## src/rtl/vga_timing_pkg.sv

```systemverilog
// 640x480@60 raster timing constants and the segment type shared by the
// horizontal and vertical sequencer FSMs.
package vga_timing_pkg;

   localparam int VGA_H_ACTIVE = 640;
   localparam int VGA_H_FP     = 16;
   localparam int VGA_H_SYNC   = 96;
   localparam int VGA_H_BP     = 48;
   localparam int VGA_V_ACTIVE = 480;
   localparam int VGA_V_FP     = 10;
   localparam int VGA_V_SYNC   = 2;
   localparam int VGA_V_BP     = 33;

   typedef enum logic [1:0] {ACT, FP, SYNC, BP} seg_t;

   function automatic int seg_total(input int act, input int fp, input int sync, input int bp);
      return act + fp + sync + bp;
   endfunction

   function automatic int h_total(input int act, input int fp, input int sync, input int bp);
      return seg_total(act, fp, sync, bp);
   endfunction

   function automatic int v_total(input int act, input int fp, input int sync, input int bp);
      return seg_total(act, fp, sync, bp);
   endfunction

endpackage

```

## src/rtl/pixel_tick_gen.sv

```systemverilog
// Enable-gated pixel clock-enable: a registered one-clk strobe every
// DIV_VALUE+1 cycles, restarting from a fresh phase whenever enable drops.
module pixel_tick_gen #(
   parameter int DIV_VALUE = 3
) (
   input  logic clk,
   input  logic rst_n,
   input  logic enable,
   output logic tick
);

   localparam int DW = (DIV_VALUE > 0) ? $clog2(DIV_VALUE + 1) : 1;
   localparam logic [DW-1:0] DIV_LAST = DW'(DIV_VALUE);

   logic [DW-1:0] div_q, div_d;
   logic          tick_q, tick_d;

   always_comb begin
      div_d  = '0;
      tick_d = 1'b0;
      if (enable) begin
         if (div_q == DIV_LAST) begin
            tick_d = 1'b1;
         end else begin
            div_d = div_q + DW'(1);
         end
      end
   end

   always_ff @(posedge clk or negedge rst_n) begin
      if (!rst_n) begin
         div_q  <= '0;
         tick_q <= 1'b0;
      end else begin
         div_q  <= div_d;
         tick_q <= tick_d;
      end
   end

   assign tick = tick_q;

endmodule

```

## src/rtl/vga_sync_sequencer.sv

```systemverilog
// Raster sequencer: pixel ticks step the horizontal and vertical segment FSMs
// and position counters; syncs, visible window and line/frame markers follow.
module vga_sync_sequencer
   import vga_timing_pkg::*;
#(
   parameter int DIV_VALUE = 3,
   parameter int H_ACTIVE  = VGA_H_ACTIVE,
   parameter int H_FP      = VGA_H_FP,
   parameter int H_SYNC    = VGA_H_SYNC,
   parameter int H_BP      = VGA_H_BP,
   parameter int V_ACTIVE  = VGA_V_ACTIVE,
   parameter int V_FP      = VGA_V_FP,
   parameter int V_SYNC    = VGA_V_SYNC,
   parameter int V_BP      = VGA_V_BP,
   parameter bit SYNC_POL  = 1'b0,
   parameter int CNT_W     = 10
) (
   input  logic             clk,
   input  logic             rst_n,
   input  logic             enable,
   output logic             pix_tick,
   output logic [CNT_W-1:0] h_pos,
   output logic [CNT_W-1:0] v_pos,
   output logic             video_on,
   output logic             hsync,
   output logic             vsync,
   output logic             line_tick,
   output logic             frame_tick
);

   localparam int H_TOTAL = h_total(H_ACTIVE, H_FP, H_SYNC, H_BP);
   localparam int V_TOTAL = v_total(V_ACTIVE, V_FP, V_SYNC, V_BP);

   // Last position of each segment; the FSMs leave a segment when stepping off it.
   localparam logic [CNT_W-1:0] H_ACT_END  = CNT_W'(H_ACTIVE - 1);
   localparam logic [CNT_W-1:0] H_FP_END   = CNT_W'(H_ACTIVE + H_FP - 1);
   localparam logic [CNT_W-1:0] H_SYNC_END = CNT_W'(H_ACTIVE + H_FP + H_SYNC - 1);
   localparam logic [CNT_W-1:0] H_LAST     = CNT_W'(H_TOTAL - 1);
   localparam logic [CNT_W-1:0] V_ACT_END  = CNT_W'(V_ACTIVE - 1);
   localparam logic [CNT_W-1:0] V_FP_END   = CNT_W'(V_ACTIVE + V_FP - 1);
   localparam logic [CNT_W-1:0] V_SYNC_END = CNT_W'(V_ACTIVE + V_FP + V_SYNC - 1);
   localparam logic [CNT_W-1:0] V_LAST     = CNT_W'(V_TOTAL - 1);

   logic             tick;
   logic             running_q, running_d;
   logic [CNT_W-1:0] h_q, h_d;
   logic [CNT_W-1:0] v_q, v_d;
   seg_t             hseg_q, hseg_d;
   seg_t             vseg_q, vseg_d;
   logic             step;
   logic             h_wrap;

   pixel_tick_gen #(
      .DIV_VALUE (DIV_VALUE)
   ) u_tick (
      .clk    (clk),
      .rst_n  (rst_n),
      .enable (enable),
      .tick   (tick)
   );

   assign step   = tick & running_q;
   assign h_wrap = step & (h_q == H_LAST);

   // Position counters and run flag; dropping enable returns everything to idle.
   always_comb begin
      running_d = running_q | tick;
      h_d       = h_q;
      v_d       = v_q;
      if (step) begin
         h_d = h_wrap ? '0 : h_q + CNT_W'(1);
      end
      if (h_wrap) begin
         v_d = (v_q == V_LAST) ? '0 : v_q + CNT_W'(1);
      end
      if (!enable) begin
         running_d = 1'b0;
         h_d       = '0;
         v_d       = '0;
      end
   end

   always_comb begin
      hseg_d = hseg_q;
      if (step) begin
         case (hseg_q)
            ACT:     if (h_q == H_ACT_END)  hseg_d = FP;
            FP:      if (h_q == H_FP_END)   hseg_d = SYNC;
            SYNC:    if (h_q == H_SYNC_END) hseg_d = BP;
            BP:      if (h_q == H_LAST)     hseg_d = ACT;
            default: hseg_d = ACT;
         endcase
      end
      if (!enable) begin
         hseg_d = ACT;
      end
   end

   always_comb begin
      vseg_d = vseg_q;
      if (h_wrap) begin
         case (vseg_q)
            ACT:     if (v_q == V_ACT_END)  vseg_d = FP;
            FP:      if (v_q == V_FP_END)   vseg_d = SYNC;
            SYNC:    if (v_q == V_SYNC_END) vseg_d = BP;
            BP:      if (v_q == V_LAST)     vseg_d = ACT;
            default: vseg_d = ACT;
         endcase
      end
      if (!enable) begin
         vseg_d = ACT;
      end
   end

   always_ff @(posedge clk or negedge rst_n) begin
      if (!rst_n) begin
         running_q <= 1'b0;
         h_q       <= '0;
         v_q       <= '0;
         hseg_q    <= ACT;
         vseg_q    <= ACT;
      end else begin
         running_q <= running_d;
         h_q       <= h_d;
         v_q       <= v_d;
         hseg_q    <= hseg_d;
         vseg_q    <= vseg_d;
      end
   end

   assign pix_tick   = tick;
   assign h_pos      = h_q;
   assign v_pos      = v_q;
   assign video_on   = running_q & (hseg_q == ACT) & (vseg_q == ACT);
   assign hsync      = (hseg_q == SYNC) ? SYNC_POL : ~SYNC_POL;
   assign vsync      = (vseg_q == SYNC) ? SYNC_POL : ~SYNC_POL;
   assign line_tick  = tick & running_q & (h_q == '0);
   assign frame_tick = line_tick & (v_q == '0);

endmodule
```

## config.mk

```make
export PLATFORM = ihp-sg13g2
export DESIGN_NAME = vga_sync_sequencer
export DESIGN_NICKNAME = d
export VERILOG_FILES = /design/src/rtl/vga_timing_pkg.sv /design/src/rtl/pixel_tick_gen.sv /design/src/rtl/vga_sync_sequencer.sv
export SDC_FILE = /design/constraint.sdc
export NUM_CORES = 1
export LEC_CHECK = 0
export CORE_MARGIN = 35
export CORE_UTILIZATION = 43
export DETAILED_ROUTE_END_ITERATION = 16
export DONT_BUFFER_PORTS = 1
export MAX_ROUTING_LAYER = Metal4
export PLACE_DENSITY = 0.59
export SETUP_SLACK_MARGIN = 0.15
export SLEW_MARGIN = 40
export SYNTH_ARGS = -nofsm -noshare
export SYNTH_HDL_FRONTEND = slang
export SYNTH_SLANG_ARGS = --single-unit
```

## constraint.sdc

```tcl
create_clock -name clk -period 1.49 [get_ports clk]
set_input_delay 0.0745 -clock clk [delete_from_list [all_inputs] [get_ports clk]]
set_output_delay 0.0745 -clock clk [all_outputs]
set_load 0.005 [all_outputs]
```

## ihp-sg13g2_excerpts/config.mk

```make
# Excerpt of ihp-sg13g2/config.mk
# A value set with ?= is a default, which the design's own settings replace.
export DONT_USE_CELLS += \
sg13g2_lgcp_1 \
sg13g2_sighold \
sg13g2_slgcp_1 \
sg13g2_dfrbp_2
export MIN_ROUTING_LAYER    ?= Metal2
export MAX_ROUTING_LAYER    ?= Metal5
```

## ihp-sg13g2_excerpts/tech.lef

```lef
# Excerpt of ihp-sg13g2/lef/sg13g2_tech.lef
LAYER Metal2
  TYPE ROUTING ;
  DIRECTION VERTICAL ;
  PITCH 0.48 ;
  WIDTH 0.20 ;
END Metal2
LAYER Metal3
  TYPE ROUTING ;
  DIRECTION HORIZONTAL ;
  PITCH 0.42 ;
  WIDTH 0.20 ;
END Metal3
LAYER Metal4
  TYPE ROUTING ;
  DIRECTION VERTICAL ;
  PITCH 0.48 ;
  WIDTH 0.20 ;
END Metal4
LAYER Metal5
  TYPE ROUTING ;
  DIRECTION HORIZONTAL ;
  PITCH 0.42 ;
  WIDTH 0.20 ;
END Metal5
# Excerpt of ihp-sg13g2/lef/sg13g2_stdcell.lef
SITE CoreSite
  CLASS CORE ;
  SIZE 0.48 BY 3.78 ;
END CoreSite
```

## ihp-sg13g2_excerpts/setRC.tcl

```tcl
# Excerpt of ihp-sg13g2/setRC.tcl
# Resistance in kohm and capacitance in pF, per um of wire. Final timing uses extracted values instead.
set_layer_rc -layer Metal2 -resistance 2.53519E-03 -capacitance 1.69121E-04
set_layer_rc -layer Metal3 -resistance 1.54329E-03 -capacitance 1.82832E-04
set_layer_rc -layer Metal4 -resistance 6.31424E-04 -capacitance 1.66454E-04
set_layer_rc -layer Metal5 -resistance 6.84051E-04 -capacitance 8.57431E-05
set_wire_rc -signal -resistance 2.07259E-03 -capacitance 1.73072E-04
set_wire_rc -clock -resistance 2.48603E-03 -capacitance 1.44812E-04
```

## ihp-sg13g2_excerpts/cells.lib

```liberty
/* Excerpt of the cell library that the flow read, with its values unchanged. Cells: for some kinds
   of gate, the type with the most total area after synthesis of run 1. Some cells of the worst
   setup path after layout of run 1 are included. Some of that path's arcs have their delay table,
   in full. Other cells, attributes and tables are omitted. */
/* ihp-sg13g2/lib/sg13g2_stdcell_typ_1p20V_25C.lib */
library (sg13g2_stdcell_typ_1p20V_25C) {
  delay_model : table_lookup;
  capacitive_load_unit (1,pf);
  leakage_power_unit : "1pW";
  time_unit : "1ns";
  voltage_unit : "1V";
  nom_temperature : 25;
  nom_voltage : 1.2;
  operating_conditions (sg13g2_stdcell_typ_1p20V_25C) {
    process : 1;
    temperature : 25;
    voltage : 1.2;
  }
  lu_table_template (TIMING_DELAY_7x7ds1) {
    variable_1 : input_net_transition;
    variable_2 : total_output_net_capacitance;
  }
  cell (sg13g2_buf_4) {
    area : 14.5152;
    pin (X) {
      direction : "output";
      function : "A";
      timing () {
        related_pin : "A";
        timing_sense : positive_unate;
        timing_type : combinational;
        cell_fall (TIMING_DELAY_7x7ds1) {
          index_1 ("0.0186, 0.0966, 0.174, 0.3294, 0.6408, 1.263, 2.5074");
          index_2 ("0.001, 0.0936, 0.156, 0.2592, 0.432, 0.72, 1.2");
          values ( \
            "0.0624446, 0.126646, 0.162059, 0.219971, 0.3164, 0.47678, 0.744084", \
            "0.0998451, 0.165055, 0.200625, 0.258456, 0.354944, 0.515315, 0.782426", \
            "0.124525, 0.191821, 0.227359, 0.285247, 0.381483, 0.541902, 0.809068", \
            "0.159644, 0.231784, 0.267445, 0.325087, 0.421314, 0.581694, 0.848629", \
            "0.206049, 0.287523, 0.324136, 0.381138, 0.476863, 0.636349, 0.903047", \
            "0.260422, 0.356317, 0.393672, 0.451581, 0.546171, 0.704788, 0.970741", \
            "0.316414, 0.433542, 0.476436, 0.536923, 0.632485, 0.792146, 1.05667" \
          );
        }
      }
    }
    pin (A) {
      direction : "input";
      capacitance : 0.00370215;
    }
  }
  cell (sg13g2_dfrbpq_1) {
    area : 48.9888;
    cell_leakage_power : 510.516;
    pin (Q) {
      direction : "output";
      function : "IQ";
    }
    pin (CLK) {
      direction : "input";
      capacitance : 0.00276968;
    }
    pin (D) {
      direction : "input";
      capacitance : 0.00141962;
    }
    pin (RESET_B) {
      direction : "input";
      capacitance : 0.00508666;
    }
    ff (IQ,IQN) {
      clear : "RESET_B'";
      clocked_on : "CLK";
      next_state : "D";
    }
  }
  cell (sg13g2_nand4_1) {
    area : 10.8864;
    cell_leakage_power : 91.5718;
    pin (Y) {
      direction : "output";
      function : "!(A*B*C*D)";
      timing () {
        related_pin : "B";
        timing_sense : negative_unate;
        timing_type : combinational;
        cell_fall (TIMING_DELAY_7x7ds1) {
          index_1 ("0.0186, 0.0966, 0.174, 0.3294, 0.6408, 1.263, 2.5074");
          index_2 ("0.001, 0.0234, 0.039, 0.0648, 0.108, 0.18, 0.3");
          values ( \
            "0.0712232, 0.249198, 0.371532, 0.573904, 0.912287, 1.4768, 2.41725", \
            "0.0971045, 0.281225, 0.404159, 0.607289, 0.945852, 1.51009, 2.45048", \
            "0.115536, 0.311595, 0.435433, 0.638403, 0.97753, 1.54208, 2.48256", \
            "0.142168, 0.366828, 0.495835, 0.701153, 1.0408, 1.60588, 2.54714", \
            "0.179651, 0.458491, 0.602686, 0.821321, 1.16821, 1.73442, 2.67545", \
            "0.235331, 0.597597, 0.774187, 1.02576, 1.4034, 1.98936, 2.93715", \
            "0.322433, 0.80121, 1.02814, 1.34115, 1.78887, 2.44142, 3.4374" \
          );
        }
      }
    }
    pin (A) {
      direction : "input";
      capacitance : 0.00287103;
    }
    pin (B) {
      direction : "input";
      capacitance : 0.00301034;
    }
    pin (C) {
      direction : "input";
      capacitance : 0.00302907;
    }
    pin (D) {
      direction : "input";
      capacitance : 0.00299934;
    }
  }
  cell (sg13g2_nor2_1) {
    area : 7.2576;
    cell_leakage_power : 82.9235;
    pin (Y) {
      direction : "output";
      function : "!(A+B)";
    }
    pin (A) {
      direction : "input";
      capacitance : 0.00304068;
    }
    pin (B) {
      direction : "input";
      capacitance : 0.00291906;
    }
  }
  cell (sg13g2_xor2_1) {
    area : 14.5152;
    cell_leakage_power : 184.817;
    pin (X) {
      direction : "output";
      function : "(A^B)";
    }
    pin (A) {
      direction : "input";
      capacitance : 0.00574527;
    }
    pin (B) {
      direction : "input";
      capacitance : 0.00513561;
    }
  }
}
```

## Yosys cells after proc, flatten, opt, wreduce, memory -nomap -nowiden

Index checks and enable logic that the tools add are counted.

| cells by class | value |
|---|---|
| bitwise logic cells | 7 |
| eq/ne operators | 25 |
| reduce and logical (&&, ||, !) cells | 6 |
| muxes and demuxes | 27 |
| $add $sub $neg | 3 |

Operators by type and width:

| cell | count |
|---|---|
| two-way mux 10 bit | 6 |
| equality test 10 bit (second input constant) | 5 |
| equality test 10 x 9 -> 1 bit (second input constant) | 3 |
| two-way mux 2 bit | 14 |
| inequality test 3 bit (second input constant) | 8 |
| adder 10 x 1 -> 10 bit (second input constant) | 2 |
| logical NOT 10 bit | 2 |
| one-hot mux 2 bit (4 select lines) | 2 |
| equality test 2 bit (second input constant) | 5 |
| AND reduction 5 bit | 2 |
| AND 1 bit | 6 |
| two-way mux 1 bit | 5 |
| equality test 2 x 1 -> 1 bit (second input constant) | 2 |
| logical NOT 2 bit | 2 |
| inequality test 2 x 1 -> 1 bit (second input constant) | 2 |
| adder 2 x 1 -> 2 bit (second input constant) | 1 |
| bitwise OR 1 bit | 1 |

| storage, ports and cells | value |
|---|---|
| logic and storage cells | 75 |
| flip-flop bits (word level) | 28 |
| output and inout port bits | 26 |

## Longest topological paths before layout

Gate-level depths: netlist of run 1.

| logic depth | value |
|---|---|
| word-level depth | 5 |
| mapped depth | 7 |

## Hierarchy

From an unflattened synthesis of run 1, not the netlist that was laid out.

| unflattened totals | value |
|---|---|
| cells, all modules | 184 |
| area, all modules | 2966.4 µm² |

By module, submodules not included:

| module | seq. area each (µm²) | instances | cells each | area each (µm²) |
|---|---|---|---|---|
| vga_sync_sequencer | 1224.7 | 1 | 177 | 2774.1 |
| pixel_tick_gen | 147.0 | 1 | 7 | 192.3 |

## Worst setup path after synthesis of run 1

Ideal clock, no wire load.

| timing path | value |
|---|---|
| kind | flip-flop to flip-flop |
| from | register h_q[1], in the netlist h_pos[1] |
| to | register v_q[7], in the netlist v_pos[7] |
| slack | 0.300 ns |
| buffers on the path | 0 |
| stages on the path, launching flop included | 6 |
| arrival | 1.063 ns |
| cells stage by stage | dfrbpq_1 > and4_2 > nand4_1 > nor4_2 > nand3_1 > a21oi_1 |

| between the ends | value |
|---|---|
| cells in the longest elaborated chain, start to end | 3 |

RTL lines:

| item | line | source |
|---|---|---|
| start: declaration | vga_sync_sequencer.sv:46 | `logic [CNT_W-1:0] h_q, h_d;` |
| start signal: assignment | vga_sync_sequencer.sv:118 | `h_q <= '0;` |
| start signal: assignment | vga_sync_sequencer.sv:124 | `h_q <= h_d;` |
| equality test 10 bit | vga_sync_sequencer.sv:63 | `assign h_wrap = step & (h_q == H_LAST);` |
| AND 1 bit | vga_sync_sequencer.sv:63 |  |
| inequality test 2 x 1 -> 1 bit (no source line) | - |  |
| end signal: assignment | vga_sync_sequencer.sv:125 | `v_q <= v_d;` |
| end: declaration | vga_sync_sequencer.sv:47 | `logic [CNT_W-1:0] v_q, v_d;` |

Every way passes these cells.
A chain may end at the register's enable or synchronous reset.

## Worst setup path in the final report of run 1

| timing path | value |
|---|---|
| from | register h_q[0], in the netlist h_pos[0] |
| to | register v_q[4], in the netlist v_pos[4] |

The elaborated chain is that of the path after synthesis.

## The excerpt's cells in the synthesized netlist of run 1

Instances and area:

| cell type | count | area (µm²) |
|---|---|---|
| dfrbpq_1 | 28 | 1371.7 |
| nor2_1 | 22 | 159.7 |
| nand4_1 | 12 | 130.6 |
| xor2_1 | 8 | 116.1 |
| buf_4 | 1 | 14.5 |
| other types (24) | 109 | 1079.5 |
| total | 180 | 2872.2 |

## Cell delays on the worst setup path of the routed design of run 1

With extracted wires. A load is pins plus wire; the timer also models wire resistance, so a delay can differ from the table's value at that load.

| start of the path | value |
|---|---|
| kind | flip-flop to flip-flop |
| launch clock arrival | 0.1936 ns |

Arc by arc:

| cell type | pins | transitions | input wire delay (ns) | slew at the input (ns) | output load (pF) | cell delay (ns) | arrival at the output (ns) |
|---|---|---|---|---|---|---|---|
| dfrbpq_1 | CLK -> Q | rise -> rise | 0.0000 | 0.0483 | 0.0372 | 0.2742 | 0.4678 |
| and4_2 | A -> X | rise -> rise | 0.0004 | 0.1558 | 0.0192 | 0.2356 | 0.7037 |
| nand4_1 | B -> Y | rise -> fall | 0.0002 | 0.0731 | 0.0050 | 0.1220 | 0.8260 |
| buf_4 | A -> X | fall -> fall | 0.0000 | 0.1096 | 0.0256 | 0.1213 | 0.9473 |
| nor4_1 | B -> Y | fall -> rise | 0.0002 | 0.0359 | 0.0084 | 0.2048 | 1.1524 |
| xnor2_1 | B -> Y | rise -> rise | 0.0001 | 0.2010 | 0.0037 | 0.1354 | 1.2879 |
| nor2_1 | B -> Y | rise -> fall | 0.0000 | 0.0895 | 0.0023 | 0.0456 | 1.3335 |

| at the end point | value |
|---|---|
| arrival | 1.3335 ns |
| data required time | 1.5743 ns |
| slack | 0.2407 ns |

==> results of run 1 <==
## cell type report
cell class,instances,area (sq um)
repair buffers,16,142
multi-input cells,139,1410
flip-flops and latches,28,1370
fillers,383,3130
inverters,7,38.1
clock buffers,5,72.6
## worst paths after layout
kind / startpoint / end / slack, ns / cells after the start
max: h_pos[0] / v_pos[4] / 0.24 / 6
min reg2reg: u_tick.div_q[0] / u_tick.div_q[0] / 0.28 / 1
min: enable / h_pos[5] / 0.03 / 2
max reg2reg: h_pos[0] / v_pos[4] / 0.24 / 6
min in group asynchronous: rst_n / v_pos[4] / 0.67 / 3
max in group asynchronous: rst_n / hseg_q[1] / 0.70 / 3
## sequential cells by signal, indices dropped and copies added, names as in the netlist
register / cells
v_pos: 10
hseg_q: 2
h_pos: 10
u_tick.div_q: 2
u_tick.tick: 1
running_q: 1
vseg_q: 2
## through the flow
stage,power [uW],utilization [%]
6_report,1320,49.3
2_1_floorplan,1050,-
3_5_place_dp,1050,46.6
3_3_place_gp,1050,46.6
5_1_grt,1360,49.3
4_1_cts,1330,48.6
## power by group through the flow
stage | combinational, uW | sequential (uW) | clock, uW
floorplan | 9.54 | 1040 | 0
global placement | 13.3 | 1040 | 0
detailed placement | 13.2 | 1040 | 0
CTS | 26.3 | 1020 | 283
global route | 32.7 | 1020 | 302
finish | 28.9 | 1020 | 271
## layout by cell type, fill, tap and decap left out
cell	count
buf_4	6
dfrbpq_2	1
nor2b_1	4
xnor2_1	7
mux2_1	2
dfrbpq_1	27
or3_1	2
a21o_1	1
nor2_2	2
and4_2	2
and2_1	10
dlygate4sd3_1	2
nand2b_1	2
xor2_1	8
a21oi_1	10
nor3_1	3
and4_1	3
or2_2	1
nand3b_1	2
inv_1	7
nand3_1	7
nor4_2	1
nand4_1	12
o21ai_1	9
nor4_1	10
nor2_1	22
nand2_1	15
buf_1	13
and3_1	3
a22oi_1	1
## metal layers
metal	track usage (%)	part of all wire [%]
Metal2	7.84	52
Metal5	-	0
Metal4	0	1.8
Metal3	5.71	46
## cell families (layout without fill, tap and decap cells)
family	count (synthesis)	count (layout)	synth area share, %
buffers and inverters	13	28	3.16
AO/OA/AOI/OAI	21	21	6.82
multiplexers	2	2	1.26
AND/OR/NAND/NOR	101	101	33.4
XOR/XNOR	15	15	7.58
flip-flops	28	28	47.8
## repair_timing
item                                    CTS  global route
hold endpoints to repair                 31             0
endpoints found under the setup margin   10             5
pin swaps                                 1             0
gates resized for setup                   0             3
hold buffers                              2             0
setup buffers                             1             0
==> flow_summary.json, run 1 <==
{
  "htreeDepth": 2,
  "wl_metal2_um": 3090,
  "antenna_found_initial": 0,
  "gr-total-overflow": 0,
  "clk_latency_ns": 0.19,
  "synth_cells": 180,
  "slowest_stage": "dfrbpq_1",
  "p_sw_uw": 169,
  "area_growth_pct": 5.81,
  "synth_area_leader_cell": "dfrbpq_1",
  "synth_ff_type": "dfrbpq_1",
  "start_util_pct": 46.6,
  "syn_nets": 183,
  "finalHoldWorstSlack_ns": 0.0336,
  "ioPinCount": 29,
  "dp_cells": 182,
  "fmax_mhz": 800,
  "synth_top_area_share_pct": 47.8,
  "ir_drop_uv": 3180,
  "p_sw_share_pct": 12.8,
  "grt_pass1_vias": 1301,
  "avgSynthCellArea_sq_um": 16.0,
  "yosysMostFrequentCell": "dfrbpq_1",
  "drv_fanout": 0,
  "cp.required_ns": 1.57,
  "synth_area_sq_um": 2870,
  "min_path_type": "in2reg",
  "period_needed_ns": 1.25,
  "power_frac_seq_pct": 77.4,
  "arrival_ns": 1.33,
  "critical_path.max_fanout": 7,
  "ys_ff_latch": 28,
  "die_y_um": 152,
  "yosysWarnings": 1,
  "place_congestion": 0.626,
  "cts.sinks": 28,
  "synth_commonest_cells": "dfrbpq_1, nor2_1, nand2_1, nand4_1",
  "post_drt_via_cell_ratio": 6.96,
  "placementRows": 20,
  "final_area_sq_um": 3040,
  "drt-total-wl_um": 5930,
  "setup-violations-final": 0,
  "startpoint_type": "flip-flop",
  "post-place-ws_ns": 0.115,
  "maxSlewHeadroom_pct": 90.3,
  "crit_buf_inv": 1,
  "drc": 0,
  "synth_cell_types": 29,
  "final.setup.worst_slack_ns": 0.241,
  "rsz0062_at_grt": "false",
  "placed_cell_area_sq_um": 2880,
  "seq_area_frac_synth_pct": 47.8,
  "synth.area.top_cells": "dfrbpq_1, nor2_1, nand4_1",
  "grt_pass1_wl_um": 8990,
  "run_status": "complete, no violations",
  "crit_type": "reg2reg",
  "clk_pin_slew_worst_paths_ns": 0.05,
  "die-area_sq_um": 23000,
  "leakage_uw": 0.200,
  "layout_worst_path_cycle_share_pct": 83.8,
  "worstSetupEndpointType": "flip-flop",
  "setup_tns_ns": 0,
  "cap_violations": 0,
  "port_buffers": 0,
  "hpwl_um": 4490,
  "root_buffer": "buf_4",
  "dr_wl_metal4_um": 108,
  "cts_tree": "built",
  "track_usage_pct": 4.61,
  "wl_metal3_um": 2740,
  "clockBufferDepth": 2,
  "grt_max_degree": 29,
  "nNetsFinal": 200,
  "final_hold_viol_count": 0,
  "fin_skew_ns": 0.00433,
  "slew_viol_final": 0,
  "core-area_sq_um": 6170,
  "drive_above_1_share_pct": 6.67,
  "drt_iter0_drc": 34,
  "tightest_slew_ns": 0.243,
  "power-per-cell-area_nw_per_um2": 435,
  "antenna_left": 0,
  "p_int_uw": 1150,
  "fin_cells": 195,
  "crit_family": "simple AND/OR/NAND/NOR gates",
  "dr.pass1.iters": 4,
  "clock_power_share_pct": 20.5,
  "via_count": 1358,
  "n_tap_cell": 0,
  "routedWlPerCell_um": 30.4,
  "diodes": 0,
  "numCtsBuffers": 5,
  "cp_cell_sequence": "and4_2, nand4_1, buf_4, nor4_1, xnor2_1, nor2_1",
  "die_w_um": 152,
  "p_comb_share_pct": 2.2,
  "critPathMaxStageDelay_ns": 0.27
}
Power figures use the tool's default switching activity.
==> run 2: changes to the inputs <==
--- a/config.mk
+++ b/config.mk
@@ -10,7 +10,7 @@
 export DETAILED_ROUTE_END_ITERATION = 16
 export DONT_BUFFER_PORTS = 1
 export MAX_ROUTING_LAYER = Metal4
-export PLACE_DENSITY = 0.59
+export PLACE_DENSITY = 0.62
 export SETUP_SLACK_MARGIN = 0.15
 export SLEW_MARGIN = 40
 export SYNTH_ARGS = -nofsm -noshare
==> constraint.sdc (replaced) <==
create_clock -name clk -period 1.1 [get_ports clk]
set_input_delay 0.055 -clock clk [delete_from_list [all_inputs] [get_ports clk]]
set_output_delay 0.055 -clock clk [all_outputs]
set_load 0.005 [all_outputs]
==> run 2 against run 1 <==
Critical path type unchanged. Via count grew 13%. Sequential share of layout area is 5.7 points lower. Worst hold slack improved by 0.019 ns. Wire length is 15% higher. Largest power group unchanged. Largest cell class unchanged. Total power grew 41%. Worst setup slack worse by 0.24 ns. Combinational power up 68%. Cell count grew 21%. Die area stayed put. Clock-buffer cell count up 3.
==> flow_summary.json, run 2 (synthesis gave the netlist of run 1 again) <==
{
  "routedWlPerCell_um": 29.1,
  "root_buffer": "buf_4",
  "drt_iter0_drc": 89,
  "post-place-ws_ns": -0.0361,
  "gr-total-overflow": 0,
  "antenna_found_initial": 0,
  "post_drt_via_cell_ratio": 6.54,
  "crit_type": "reg2reg",
  "worstHoldStart": "enable",
  "drive_above_1_share_pct": 21.3,
  "fin_cells": 235,
  "drv_fanout": 0,
  "area_growth_pct": 22.9,
  "via_count": 1537,
  "grt_pass1_wl_um": 10300,
  "slew_viol_final": 0,
  "port_buffers": 0,
  "die_w_um": 152,
  "diodes": 0,
  "final_common_cell": "buf_1",
  "ir_drop_uv": 5900,
  "final.setup.worst_slack_ns": 0.00158,
  "run_status": "complete, no violations",
  "arrival_ns": 1.18,
  "leakage_uw": 0.180,
  "finalHoldWorstSlack_ns": 0.0523,
  "startpoint": "h_pos[3]",
  "hpwl_um": 5090,
  "core-area_sq_um": 6170,
  "final_hold_viol_count": 0,
  "cts_tree": "built",
  "period_needed_ns": 1.10,
  "critical_path.max_fanout": 4,
  "dp_cells": 213,
  "ioPinCount": 29,
  "antenna_left": 0,
  "placementRows": 20,
  "n_tap_cell": 0,
  "worstReg2RegStart": "h_pos[3]",
  "use_metal2_pct": 9.84,
  "fin_skew_ns": 0.00723,
  "nNetsFinal": 237,
  "clk_latency_ns": 0.20,
  "setup-violations-final": 0,
  "layout_worst_path_cycle_share_pct": 99.9,
  "die_y_um": 152,
  "clk_pin_slew_worst_paths_ns": 0.05,
  "dr.pass1.iters": 4,
  "cp.required_ns": 1.18,
  "track_usage_pct": 5.31,
  "min_path_type": "in2reg",
  "rsz0062_at_grt": "true",
  "place_congestion": 0.637,
  "grt_pass1_vias": 1491,
  "p_total_uw": 1860,
  "drt-total-wl_um": 6830,
  "final_cell_mix": "buf_1, nor2_1, dfrbpq_1",
  "cap_violations": 0,
  "htreeDepth": 2,
  "die-area_sq_um": 23000,
  "cts.sinks": 28,
  "startpoint_type": "flip-flop",
  "numCtsBuffers": 5,
  "worstSetupEndpointType": "flip-flop",
  "drc": 0,
  "use_metal3_pct": 5.94,
  "fillers": 347,
  "clockBufferDepth": 2,
  "power-per-cell-area_nw_per_um2": 527,
  "grt_max_degree": 29,
  "start_util_pct": 46.6,
  "use_metal4_pct": 0,
  "maxSlewHeadroom_pct": 89.8,
  "grt-busiest-layer": "Metal2",
  "fmax_mhz": 910,
  "tightest_slew_ns": 0.255
}
[run 2: where the power goes]
| part | switching (uW) | internal (uW) |
|---|---|---|
| logic | 31.3 | 17.1 |
| registers | 3.71 | 1380 |
| clock network | 227 | 199 |
| total | 262 | 1600 |
[run 2: cell type report]
class,instances,area (sq um),area share (%)
multi-input combinational,139,1490,42.1
sequential,28,1390,39.5
timing repair buffer,53,517,14.7
clock buffer,8,94.3,2.67
inverter,7,38.1,1.08
[run 2: through the flow]
| step | TNS [ns] | utilization, % | area (sq um) |
|---|---|---|---|
| after floorplan | -0.259 | - | 2930 |
| after global placement | -0.00320 | 51.3 | 3160 |
| after detailed placement | -0.151 | 51.3 | 3160 |
| after CTS | 0 | 55.4 | 3420 |
| after global routing | -0.340 | 57.2 | 3530 |
| final | 0 | 57.2 | 3530 |
[run 2: worst max-delay path, cell delays in order (launching register included)]
cell and delay (ns):
dfrbpq_2 0.19, and4_2 0.19, buf_2 0.10, nand2_2 0.07
buf_1 0.09, nor3_1 0.11, a22oi_1 0.10, mux2_1 0.15
[run 2: final timing paths]
check | endpoint | slack [ns] | cells after the start
setup / recovery | vseg_q[0] | 0.002 | 7
hold / removal | vseg_q[0] | 0.05 | 2
setup reg to reg | vseg_q[0] | 0.002 | 7
hold reg to reg | u_tick.tick | 0.30 | 1
max in group asynchronous | h_pos[2] | 0.28 | 4
min in group asynchronous | v_pos[2] | 0.47 | 2
[run 2: timing repair]
item	4_1_cts	5_1_grt
endpoints found under the hold margin	34	0
pin swaps	13	8
resized for setup	16	14
cloned	0	0
hold buffers	3	0
setup endpoints to repair	22	30
setup buffers	4	3
[run 2: metal layers]
metal / part of all wire (%) / vias up / wire, um
Metal1: - / 767 / -
Metal2: 53 / 724 / 3610
Metal3: 44 / 46 / 2980
Metal4: 3.5 / 0 / 242
Metal5: 0 / - / 0
